## config.mk

```make
export PLATFORM = ihp-sg13g2
export DESIGN_NAME = hamming_wr_encoder
export DESIGN_NICKNAME = d
export VERILOG_FILES = /design/src/rtl/hamming_wr_encoder_pkg.sv /design/src/rtl/hamming_wr_encoder_secded.sv /design/src/rtl/hamming_wr_encoder.sv
export SDC_FILE = /design/constraint.sdc
export NUM_CORES = 1
export LEC_CHECK = 0
export BUFFER_PORTS_ARGS = -buffer_cell sg13g2_buf_2
export CAP_MARGIN = 5
export CORE_UTILIZATION = 35
export CTS_BUF_LIST = sg13g2_buf_8
export CTS_CLUSTER_SIZE = 4
export DETAILED_ROUTE_END_ITERATION = 12
export PLACE_DENSITY_LB_ADDON = 0.08
export SLEW_MARGIN = 20
export SYNTH_ARGS = -nofsm -noshare
export SYNTH_HDL_FRONTEND = slang
export SYNTH_SLANG_ARGS = --single-unit
export TNS_END_PERCENT = 1
```

## constraint.sdc

```tcl
create_clock -name i_clk -period 1.7 [get_ports i_clk]
set_input_delay 0.34 -clock i_clk [delete_from_list [all_inputs] [get_ports i_clk]]
set_output_delay 0.34 -clock i_clk [all_outputs]
set_load 0.02 [all_outputs]
```

## src/rtl/hamming_wr_encoder_pkg.sv

```systemverilog
// Shared Hamming SECDED helpers for the write encoder, decoder and bank checker.
package hamming_wr_encoder_pkg;

  // Bank select occupies the top address bits.
  localparam int SEL_W = 2;

  function automatic int parity_bits(input int dw);
    return $clog2(dw) + 1;
  endfunction

  // Codeword length without the overall parity bit.
  function automatic int encoded_word(input int dw);
    return dw + parity_bits(dw);
  endfunction

  function automatic logic is_pow2(input int pos);
    return (pos > 0) && ((pos & (pos - 1)) == 0);
  endfunction

  // Data bit index carried at a codeword position, -1 at parity positions.
  function automatic int data_idx(input int pos);
    int n;
    n = 0;
    if (is_pow2(pos)) return -1;
    for (int q = 1; q < pos; q++) begin
      if (!is_pow2(q)) n++;
    end
    return n;
  endfunction

endpackage

```

## src/rtl/hamming_wr_encoder_secded.sv

```systemverilog
// Combinational Hamming SECDED encoder; code bit index equals Hamming position.
module hamming_secded_enc
  import hamming_wr_encoder_pkg::*;
#(
  parameter  int DATA_WIDTH   = 8,
  localparam int PARITY_BITS  = parity_bits(DATA_WIDTH),
  localparam int ENCODED_WORD = encoded_word(DATA_WIDTH)
) (
  input  logic [DATA_WIDTH-1:0]   data,
  output logic [ENCODED_WORD+1:1] code
);

  // Positions covered by the parity bit at position p (p is a power of two).
  function automatic logic [ENCODED_WORD:1] cover_mask(input int p);
    logic [ENCODED_WORD:1] m;
    m = '0;
    for (int q = 1; q <= ENCODED_WORD; q++) m[q] = ((q & p) != 0);
    return m;
  endfunction

  // Data bits scattered to their positions; parity and unused slots read 0.
  logic [ENCODED_WORD:1] dmap;

  for (genvar p = 1; p <= ENCODED_WORD; p++) begin : g_map
    localparam int IDX = data_idx(p);
    if (IDX >= 0 && IDX < DATA_WIDTH) begin : g_dat
      assign dmap[p] = data[IDX];
    end else begin : g_zero
      assign dmap[p] = 1'b0;
    end
  end

  // Even parity at power-of-two positions, data passes through elsewhere.
  for (genvar p = 1; p <= ENCODED_WORD; p++) begin : g_code
    if (is_pow2(p) && p < (1 << PARITY_BITS)) begin : g_par
      assign code[p] = ^(dmap & cover_mask(p));
    end else begin : g_dat
      assign code[p] = dmap[p];
    end
  end

  assign code[ENCODED_WORD+1] = ^code[ENCODED_WORD:1];

endmodule

```

## src/rtl/hamming_wr_encoder.sv

```systemverilog
// Two-stage write-path encoder: register raw word, SECDED encode, present to demux.
module hamming_wr_encoder
  import hamming_wr_encoder_pkg::*;
#(
  parameter  int DATA_WIDTH   = 8,
  parameter  int ADDR_WIDTH   = 6,
  parameter  int CNT_WIDTH    = 16,
  localparam int ENCODED_WORD = encoded_word(DATA_WIDTH)
) (
  input  logic                        i_clk,
  input  logic                        i_rst_n,
  input  logic                        i_valid,
  output logic                        o_ready,
  input  logic [DATA_WIDTH-1:0]       i_data,
  input  logic [ADDR_WIDTH-1:0]       i_addr,
  output logic                        o_valid,
  input  logic                        i_ready,
  output logic [ENCODED_WORD+1:1]     o_code,
  output logic [SEL_W-1:0]            o_sel,
  output logic [ADDR_WIDTH-SEL_W-1:0] o_bank_addr,
  output logic [CNT_WIDTH-1:0]        o_wr_count
);

  logic                    a_vld, b_vld;
  logic                    b_load, accept;
  logic [DATA_WIDTH-1:0]   a_data;
  logic [ADDR_WIDTH-1:0]   a_addr;
  logic [ENCODED_WORD+1:1] enc_code;

  // Stage A may refill whenever stage B drains it this cycle (i_ready path is combinational).
  assign b_load  = !b_vld || i_ready;
  assign o_ready = !a_vld || b_load;
  assign accept  = i_valid && o_ready;
  assign o_valid = b_vld;

  // Stage A occupancy: fill on accept, empty when its word moves to B.
  always_ff @(posedge i_clk or negedge i_rst_n) begin
    if (!i_rst_n)    a_vld <= 1'b0;
    else if (accept) a_vld <= 1'b1;
    else if (b_load) a_vld <= 1'b0;
  end

  // Stage A payload; content is don't-care while a_vld is low.
  always_ff @(posedge i_clk) begin
    if (accept) begin
      a_data <= i_data;
      a_addr <= i_addr;
    end
  end

  hamming_secded_enc #(.DATA_WIDTH(DATA_WIDTH)) u_enc (
    .data (a_data),
    .code (enc_code)
  );

  // Stage B: capture codeword and routing fields, hold them while stalled.
  always_ff @(posedge i_clk or negedge i_rst_n) begin
    if (!i_rst_n) begin
      b_vld       <= 1'b0;
      o_code      <= '0;
      o_sel       <= '0;
      o_bank_addr <= '0;
    end else if (b_load) begin
      b_vld <= a_vld;
      if (a_vld) begin
        o_code      <= enc_code;
        o_sel       <= a_addr[ADDR_WIDTH-1 -: SEL_W];
        o_bank_addr <= a_addr[ADDR_WIDTH-SEL_W-1:0];
      end
    end
  end

  // Completed output handshakes; wraps naturally at 2^CNT_WIDTH.
  always_ff @(posedge i_clk or negedge i_rst_n) begin
    if (!i_rst_n)              o_wr_count <= '0;
    else if (b_vld && i_ready) o_wr_count <= o_wr_count + 1'b1;
  end

endmodule

```

==> impl_metrics.tcl, run 1 <==
set metrics [dict create \
    gp_congestion 0.484 \
    vias 1300 \
    fin_util_pct 44.4 \
    timing.fmax_mhz 816 \
    clk_pin_slew_ns 0.03 \
    start_kind "flop" \
    grt_use_total_pct 4.88 \
    root_buffer "buf_8" \
    cts_tree "built" \
    h-tree-depth 3 \
    core-area_um2 10600 \
    grt_pass1_wl_mm 10.0 \
    reg2reg_from "o_valid" \
    drv_fanout 0 \
    insertedDiodeCount 0 \
    clkLatencyLatePin_ns 0.17 \
    fin_tns_setup_ns 0 \
    p_per_area_nw_per_um2 720 \
    netlist_instances 153 \
    pre_cts_ws_ns 0.312 \
    maxCapViolations 0 \
    grt-ovfl-total 0 \
    finalHoldViolCount 0 \
    antenna_found_initial 0 \
    rrSetupSlack_ns 0.47 \
    crit_path_end_kind "flop" \
    max_slew.worst_pin.slew_ns 0.268 \
    fin_skew_ns 0.00200 \
    synthFlopType "dfrbpq_1" \
    clk_path_buf_depth 2 \
    hpwl_mm 5.10 \
    synth_mux_area_share_pct 13.3 \
    first_pass_iters 4 \
    ys_types 20 \
    holdPathEnd "o_wr_count[15]" \
    synth.avg_cell_area_um2 25.0 \
    place_inst 228 \
    placed_area_um2 4480 \
    yosysTopAreaCell "dfrbpq_1" \
    critPathKind "flop to flop" \
    synth_compound_area_share_pct 1.19 \
    synth_area_leaders "dfrbpq_1 (65%), mux2_1 (13%), xnor2_1 (9.1%)" \
    setup_viol 0 \
    crit_required_ns 1.76 \
    placement.io_buffers 54 \
    num_io_pins 55 \
    ys_seq_area_share_pct 65.4 \
    fin_hold_ws_ns 0.279 \
    cts_resized 0 \
    ant_nets 0 \
    drt_iter0_drc 53 \
    worstPathArrival_ns 1.28 \
    worstHoldStart "o_wr_count[15]" \
    r2r-end "o_wr_count[15]" \
    clock-sinks 51 \
    hold_buffers 0 \
    hp-class "flop to flop" \
    syn-cell-area_um2 3820 \
    die_y_um 139 \
    synth.top_cell.area_share_pct 65.4 \
    layout_commonest_cell "buf_2" \
    area.growth.synth_to_final_pct 23.6 \
    routedWlPerCell_um 26.9 \
    num-nets-final 257 \
    tapCellCount 0 \
    viasPerCell 5.37 \
    route.detailed.drc 0 \
    start_util_pct 35.9 \
    std_cell_rows 27 \
    r2r_cells 5 \
    wl_metal3_mm 2.84 \
    grt_max_degree 9 \
    drt-total-wl_mm 6.52 \
    drv_slew 0 \
    rsz0062_at_grt "false" \
    status "complete, no violations" \
    die_width_um 139 \
    hold_path_depth 1 \
    slew_headroom_pct 89.3 \
    first_global_vias 1437 \
    cts_buffers 9 \
    drive_above_1_share_pct 28.1 \
    power_mw 3.40 \
    leakage_nw 399 \
    num-fill-cells 624 \
    ir_drop_mv 4.47 \
    synth_comb_area_leader "multiplexers" \
    fin_area_um2 4720 \
    mostFrequentLayoutCells "buf_2 (56), dfrbpq_1 (51), mux2_1 (28)" \
    ys.warnings.count 1 \
    final_cells 242 \
    synth-xor-area-share_pct 11.4 \
    fin_crit_sh_pct 72.1 \
    dieArea_um2 19400 \
    post-route-worst-setup-slack_ns 0.474 \
    critPathMaxFanout 6 \
    synthSimpleGateAreaFrac_pct 7.27 \
    period_needed_ns 1.23 \
    wl_metal4_um 24 \
    drt-metal2-wl_mm 3.65 \
    ys_seq_elements 51 \
    postCtsSetupBuffers 0 \
]
cell usage after synthesis, types with 2 or more instances:
master / number
buf_1: 2
dfrbpq_1: 51
inv_1: 4
mux2_1: 28
nand2_1: 14
nand2b_1: 3
nand3_1: 4
nand4_1: 2
nor2_1: 2
o21ai_1: 5
xnor2_1: 24
xor2_1: 6
power by group:
group	internal, mW	total, mW	switching (mW)
sequential	1.96	2.09	0.129
combinational	0.307	0.618	0.311
clock	0.398	0.693	0.294
registers in the layout (all words and copies together) (netlist names):
register and cells:
o_sel 2, o_wr_count 16, a_data 8, o_code 13, a_addr 6, a_vld 1, o_valid 1, o_bank_addr 4
cell families (layout without fill, tap and decap cells):
| logic type | Yosys count | after routing |
|---|---|---|
| simple gates | 31 | 31 |
| compound gates | 5 | 5 |
| buf+inv | 7 | 83 |
| other cells | 1 | 14 |
| mux | 28 | 28 |
| flops | 51 | 51 |
| xor+xnor | 30 | 30 |
critical path, stage by stage, from the launching register on:
cell and delay [ns]:
dfrbpq_1 0.24, nand4_1 0.21, or4_1 0.31, nor3_2 0.14, nand3_1 0.12, xnor2_1 0.10
metal layers:
metal | vias to the layer above | share of wire [%] | GRT usage [%]
Metal2 | 574 | 56 | 12.6
Metal5 | - | 0 | 0
Metal1 | 719 | - | -
Metal4 | 0 | 0.37 | 0
Metal3 | 7 | 44 | 7.51
worst max-delay path by stage:
| stage | start | end | slack (ns) | depth (start not counted) |
|---|---|---|---|---|
| after floorplan | i_ready | a_data[3] | 0.46 | 4 |
| after global placement | i_ready | o_wr_count[15] | 0.32 | 6 |
| after detailed placement | i_ready | o_wr_count[15] | 0.31 | 6 |
| after CTS | o_valid | o_wr_count[15] | 0.47 | 5 |
| after global routing | o_valid | o_wr_count[15] | 0.36 | 5 |
| final | o_valid | o_wr_count[15] | 0.47 | 5 |
layout make-up:
type,instances,area (um2),share of cell area (%)
Clock buffer,9,212,4.50
Clock inverter,5,27.2,0.577
Inverter,4,21.8,0.462
Multi-Input combinational cell,94,1270,26.8
Sequential cell,51,2500,53.0
Tie cell,14,102,2.15
Timing Repair Buffer,65,590,12.5
(Power assumes the default switching activity.)
==> run 2, diff against run 1 <==
--- a/config.mk
+++ b/config.mk
@@ -5,6 +5,7 @@
 export SDC_FILE = /design/constraint.sdc
 export NUM_CORES = 1
 export LEC_CHECK = 0
+export ABC_AREA = 1
 export BUFFER_PORTS_ARGS = -buffer_cell sg13g2_buf_2
 export CAP_MARGIN = 5
 export CORE_UTILIZATION = 35
==> constraint.sdc (replaced) <==
create_clock -name i_clk -period 1.2 [get_ports i_clk]
set_input_delay 0.24 -clock i_clk [delete_from_list [all_inputs] [get_ports i_clk]]
set_output_delay 0.24 -clock i_clk [all_outputs]
set_load 0.02 [all_outputs]
==> run 2 against run 1 <==
  * Die area is 1.3% higher
  * Global-route usage is 0.18 points lower
  * Critical path type unchanged
  * Largest power group unchanged
  * Cell count is 24% higher
  * Clock power is 41% higher
  * Critical endpoint is now o_wr_count[12]
==> impl_metrics.tcl, run 2 <==
set metrics [dict create \
    place_inst 285 \
    crit_required_ns 1.25 \
    grt_max_degree 9 \
    worstPathArrival_ns 1.23 \
    p_per_area_nw_per_um2 1020 \
    clkLatencyLatePin_ns 0.17 \
    switchingPower_mw 1.16 \
    syn-cell-area_um2 3880 \
    r2r_cells 8 \
    final_cells 299 \
    ys_seq_elements 51 \
    clk_path_buf_depth 2 \
    swShare_pct 23.0 \
    clock-sinks 51 \
    ir_drop_mv 23.6 \
    area.growth.synth_to_final_pct 27.6 \
    slew_headroom_pct 91.3 \
    crit_top_cell "nor3_2" \
    die_y_um 140 \
    timing.fmax_mhz 841 \
    fin_util_pct 46.4 \
    reg_top3 "o_wr_count (16), o_code (13), a_data (8)" \
    synthSimpleGateAreaFrac_pct 10.3 \
    placement.io_buffers 54 \
    routedWlPerCell_um 21.0 \
    drt-total-wl_mm 6.27 \
    wl_metal4_um 2 \
    finalHoldViolCount 0 \
    leakage_nw 382 \
    viasPerCell 4.86 \
    start_util_pct 36.4 \
    drive_above_1_share_pct 27.1 \
    power_frac_seq_pct 58.9 \
    clk_pin_slew_ns 0.03 \
    cts_buffers 9 \
    vias 1453 \
    top_register "o_wr_count" \
    tapCellCount 0 \
    antenna_found_initial 0 \
    fin_hold_ws_ns 0.242 \
    die_width_um 140 \
    num-nets-final 314 \
    yosys-top-cells-count "dfrbpq_1 (51), xnor2_1 (21), inv_1 (20)" \
    pwr-share-clk_pct 19.3 \
    root_buffer "buf_8" \
    period_needed_ns 1.19 \
    grt-ovfl-total 0 \
    yosysTopAreaCell "dfrbpq_1" \
    layout_commonest_cell "buf_2" \
    drt_iter0_drc 47 \
    maxCapViolations 0 \
    drt-metal2-wl_mm 3.27 \
    worstHoldStart "i_addr[3]" \
    dieArea_um2 19700 \
    h-tree-depth 3 \
    netlist_instances 190 \
    setup_viol 0 \
    p_int_mw 3.90 \
    ys_types 16 \
    fin_area_um2 4960 \
    critPathSlowestCell "dfrbpq_2" \
    rrSetupSlack_ns 0.01 \
    cts_tree "built" \
    rsz0062_at_grt "true" \
    wl_metal3_mm 3.00 \
    start_kind "flop" \
    mostFrequentLayoutCells "buf_2 (61), dfrbpq_1 (50), buf_1 (24)" \
    insertedDiodeCount 0 \
    synth_mux_area_share_pct 5.14 \
    yosysMostFrequentCell "dfrbpq_1" \
    synth.avg_cell_area_um2 20.4 \
    first_global_vias 1653 \
    largest_reg_flops 16 \
    synth_comb_area_leader "simple AND/OR/NAND/NOR gates" \
    core-area_um2 10700 \
    crit_chain "nand2_2 -> nor3_2 -> nand4_1 -> nor3_2 -> nand3_1 -> nor3_2 -> buf_2 -> xor2_1" \
    placed_area_um2 4700 \
    ys.warnings.count 1 \
    synth-xor-area-share_pct 9.72 \
    grt_use_total_pct 4.70 \
    critPathKind "flop to flop" \
    hpwl_mm 4.97 \
    cpPeakStageDelay_ns 0.19 \
    holdPathEnd "a_addr[3]" \
    drv_fanout 0 \
    first_pass_iters 4 \
    hp-class "primary input to flop" \
    hold_path_depth 3 \
    crit_path_end_kind "flop" \
    ant_nets 0 \
    synthFlopType "dfrbpq_1" \
    std_cell_rows 27 \
    power_mw 5.06 \
    r2r-end "o_wr_count[12]" \
    critPathMaxFanout 4 \
    num_io_pins 55 \
    synth_area_leaders "dfrbpq_1 (64%), xnor2_1 (7.9%), mux2_1 (5.1%)" \
    status "complete, no violations" \
    synth.top_cell.area_share_pct 64.3 \
    fin_skew_ns 0.00251 \
    reg2reg_from "o_wr_count[0]" \
    fin_crit_sh_pct 99.1 \
    drv_slew 0 \
    route.detailed.drc 0 \
    gp_congestion 0.492 \
    max_slew.worst_pin.slew_ns 0.219 \
    combPwrFrac_pct 21.8 \
    grt_pass1_wl_mm 10.0 \
    synth_compound_area_share_pct 6.54 \
    ys_seq_area_share_pct 64.3 \
]
-- run 2: changes by cell type in the layout (fill, tap and decap cells not counted), sizes merged, moves of 6 or more --
cell	before	now
o21ai	5	12
a21oi	0	16
nor2	3	16
nand2	14	20
mux2	28	11
buf	74	96
inv	9	25
-- run 2: cells by family after synthesis --
family | after synthesis
other | 1
multiplexers | 11
buffers and inverters | 25
flip-flops | 51
XOR/XNOR | 26
AO/OA/AOI/OAI | 28
AND/OR/NAND/NOR | 48
-- run 2: what timing repair did --
action / CTS / global route
endpoints found under the hold margin: 0 / 0
hold buffers: 0 / 0
setup endpoints to repair: 1 / 5
cloned: 0 / 0
setup buffers: 0 / 0
gates resized for setup: 0 / 5
-- run 2: power groups by stage --
stage | clock network, mW | logic (mW) | registers, mW
floorplan | 0 | 0.439 | 3.19
finish | 0.974 | 1.10 | 2.98
global route | 1.08 | 1.23 | 3.02
CTS | 1.01 | 1.13 | 2.99
global placement | 0 | 1.12 | 3.01
detailed placement | 0 | 1.12 | 3.00
-- run 2: final cells by class --
type                       count  area [um2]
fill                         655        5720
clock buffer                   9         212
multi-input combinational    113        1240
tie                           14         102
inverter                      20         112
clock inverter                 5        27.2
sequential                    51        2500
timing repair buffer          87         766
-- run 2: worst max path at each step --
stage | startpoint | end | slack (ns) | cells past startpoint
after floorplan | o_wr_count[0] | o_wr_count[15] | -0.23 | 8
after global placement | i_ready | o_wr_count[15] | -0.08 | 9
after detailed placement | i_ready | o_wr_count[14] | -0.10 | 10
after CTS | o_wr_count[3] | o_wr_count[12] | -0.00005 | 8
after global routing | o_wr_count[0] | o_wr_count[12] | -0.12 | 8
final | o_wr_count[0] | o_wr_count[12] | 0.01 | 8
-- run 2: critical path: cells and delay by family, from the launching register on --
| family | cells | cell delay (ns) |
|---|---|---|
| buffers and inverters | 1 | 0.13 |
| AND/OR/NAND/NOR | 6 | 0.66 |
| XOR/XNOR | 1 | 0.09 |
| flip-flops | 1 | 0.19 |
-- run 2: through the flow --
step / worst slack (ns) / TNS, ns
3_3_place_gp: -0.0793 / -0.300
2_1_floorplan: -0.233 / -0.891
5_1_grt: -0.118 / -0.390
3_5_place_dp: -0.104 / -0.415
6_report: 0.0104 / 0
4_1_cts: -0.0000528 / -0.0000528
-- run 2: layer usage --
| layer | up-vias | track usage (%) | part of all wire [%] |
|---|---|---|---|
| Metal1 | 852 | - | - |
| Metal2 | 599 | 11.1 | 52 |
| Metal3 | 2 | 8.00 | 48 |
| Metal4 | 0 | 0 | 0.032 |
| Metal5 | - | 0 | 0 |
==> run 3, diff against run 2 <==
--- a/config.mk
+++ b/config.mk
@@ -13,6 +13,7 @@
 export CTS_CLUSTER_SIZE = 4
 export DETAILED_ROUTE_END_ITERATION = 12
 export PLACE_DENSITY_LB_ADDON = 0.08
+export SETUP_SLACK_MARGIN = 0.5
 export SLEW_MARGIN = 20
 export SYNTH_ARGS = -nofsm -noshare
 export SYNTH_HDL_FRONTEND = slang
==> run 3 against run 2 <==
  * First-iteration DRC count rose by 40%
  * Combinational power rose by 65%
  * Sequential power rose by 5%
  * Cell count did not move
  * Via count rose by 1.2%
  * Fmax fell by 0.23%
  * Setup slack got worse by 0.0028 ns
  * Die area did not move
  * Largest cell class unchanged
  * Highest routed layer unchanged
==> impl_metrics.tcl, run 3 (synthesis results as in run 2) <==
set metrics [dict create \
    swShare_pct 22.0 \
    rsz0062_at_grt "true" \
    core-area_um2 10700 \
    finalHoldViolCount 0 \
    rrSetupSlack_ns 0.008 \
    fin_crit_sh_pct 99.4 \
    largest_reg_flops 16 \
    slew_headroom_pct 90.9 \
    num_io_pins 55 \
    first_global_vias 1664 \
    root_buffer "buf_8" \
    ant_nets 0 \
    clock-sinks 51 \
    fin_skew_ns 0.00232 \
    vias 1471 \
    cpPeakStageDelay_ns 0.19 \
    hpwl_mm 4.97 \
    placement.io_buffers 54 \
    num-fill-cells 569 \
    multi_input_area_um2 1330 \
    cts_buffers 9 \
    postCtsSetupBuffers 0 \
    num-nets-final 314 \
    first_pass_iters 4 \
    power_frac_seq_pct 52.8 \
    start_util_pct 36.4 \
    drive_above_1_share_pct 50.8 \
    drt_iter0_drc 66 \
    maxCapViolations 0 \
    crit_top_cell "nor3_2" \
    max_slew.worst_pin.slew_ns 0.229 \
    start_kind "flop" \
    clkLatencyLatePin_ns 0.17 \
    area.growth.synth_to_final_pct 52.5 \
    h-tree-depth 3 \
    die_y_um 140 \
    grt_use_total_pct 4.86 \
    clk_path_buf_depth 2 \
    clk_pin_slew_ns 0.03 \
    dieArea_um2 19700 \
    antenna_found_initial 0 \
    combPwrFrac_pct 30.7 \
    viasPerCell 4.92 \
    crit_required_ns 1.25 \
    setup_viol 0 \
    crit_path_end_kind "flop" \
    switchingPower_mw 1.30 \
    mostFrequentLayoutCells "buf_8 (52), dfrbpq_2 (35), buf_2 (27)" \
    layout_commonest_cell "buf_8" \
    fin_util_pct 55.4 \
    cts_tree "built" \
    crit_chain "nand2_2 -> nor3_2 -> nand4_1 -> nor3_2 -> nand3_1 -> nor3_2 -> nand3_1 -> xnor2_1" \
    drv_slew 0 \
    drv_fanout 0 \
    timing.fmax_mhz 839 \
    hold_buffers 0 \
    worstPathArrival_ns 1.25 \
    critPathKind "flop to flop" \
    reg_top3 "o_wr_count (16), o_code (13), a_data (8)" \
    pwr-share-clk_pct 16.4 \
    regArea_um2 2560 \
    p_per_area_nw_per_um2 997 \
    fin_area_um2 5920 \
    gp_congestion 0.492 \
    grt-ovfl-total 0 \
    grt_max_degree 9 \
    die_width_um 140 \
    status "complete, no violations" \
    placed_area_um2 4700 \
    insertedDiodeCount 0 \
    route.detailed.drc 0 \
    grt_pass1_wl_mm 10.4 \
    critPathSlowestCell "dfrbpq_2" \
    p_int_mw 4.61 \
    critPathMaxFanout 4 \
    tapCellCount 0 \
    hp-class "primary input to flop" \
    ir_drop_mv 7.84 \
    period_needed_ns 1.19 \
    top_register "o_wr_count" \
    std_cell_rows 27 \
    routedWlPerCell_um 21.7 \
    leakage_nw 357 \
    drt-total-wl_mm 6.47 \
]
run 3: cell types whose count changed in the layout (fill, tap and decap cells not counted), moves of 2 or more:
cell and delta:
a21oi_1 -2, dfrbpq_1 -34, buf_2 -34, nand2_1 -15, buf_16 +5, nand2_2 +15
dfrbpq_2 +34, nor2_2 +7, buf_8 +42, nor2_1 -7, a21oi_2 +2, buf_1 -12
run 3: critical path: cells and delay by family (launching register included):
family,cells,cell delay (ns)
xor+xnor,1,0.11
flops,1,0.19
simple gates,7,0.77
run 3: what timing repair did:
item,CTS,global route
resized for setup,119,15
pin swaps,23,7
endpoints found under the setup margin,86,87
run 3: final timing paths:
path                                   to  cells after the start           start
min in group asynchronous      o_code[10]                      1         i_rst_n
max reg2reg                o_wr_count[15]                      8   o_wr_count[0]
min                             a_data[6]                      3       i_data[6]
max                        o_wr_count[15]                      8   o_wr_count[0]
min reg2reg                o_wr_count[15]                      1  o_wr_count[15]
max in group asynchronous   o_wr_count[1]                      2         i_rst_n
run 3: routing by layer:
metal / track usage, % / vias to the layer above / routed length [um]
Metal1: - / 852 / -
Metal2: 11.8 / 611 / 3470
Metal3: 8.04 / 8 / 2990
Metal4: 0 / 0 / 16
Metal5: 0 / - / 0
run 3: cell type report:
cell class	count	share of cell area [%]
tie cells	14	1.72
multi-input cells	113	22.4
flip-flops and latches	51	43.3
clock inverters	5	0.460
clock buffers	9	3.59
inverters	20	1.99
repair buffers	87	26.6
run 3: power by group through the flow:
stage          clock [mW]  sequential (mW)  combinational (mW)
2_1_floorplan           0             3.19               0.439
3_3_place_gp            0             3.01                1.12
3_5_place_dp            0             3.00                1.12
4_1_cts              1.01             3.11                1.77
5_1_grt              1.08             3.16                1.94
6_report            0.971             3.12                1.82
run 3: through the flow:
step                total power, mW  TNS [ns]  worst slack (ns)  hold slack [ns]  std cells
floorplan                      3.62    -0.891            -0.233            0.271        203
global placement               4.13    -0.300           -0.0793            0.275        285
detailed placement             4.13    -0.415            -0.104            0.270        285
CTS                            5.89         0           0.00142            0.213        299
global route                   6.18    -0.404            -0.114            0.211        299
finish                         5.90         0           0.00764            0.228        299
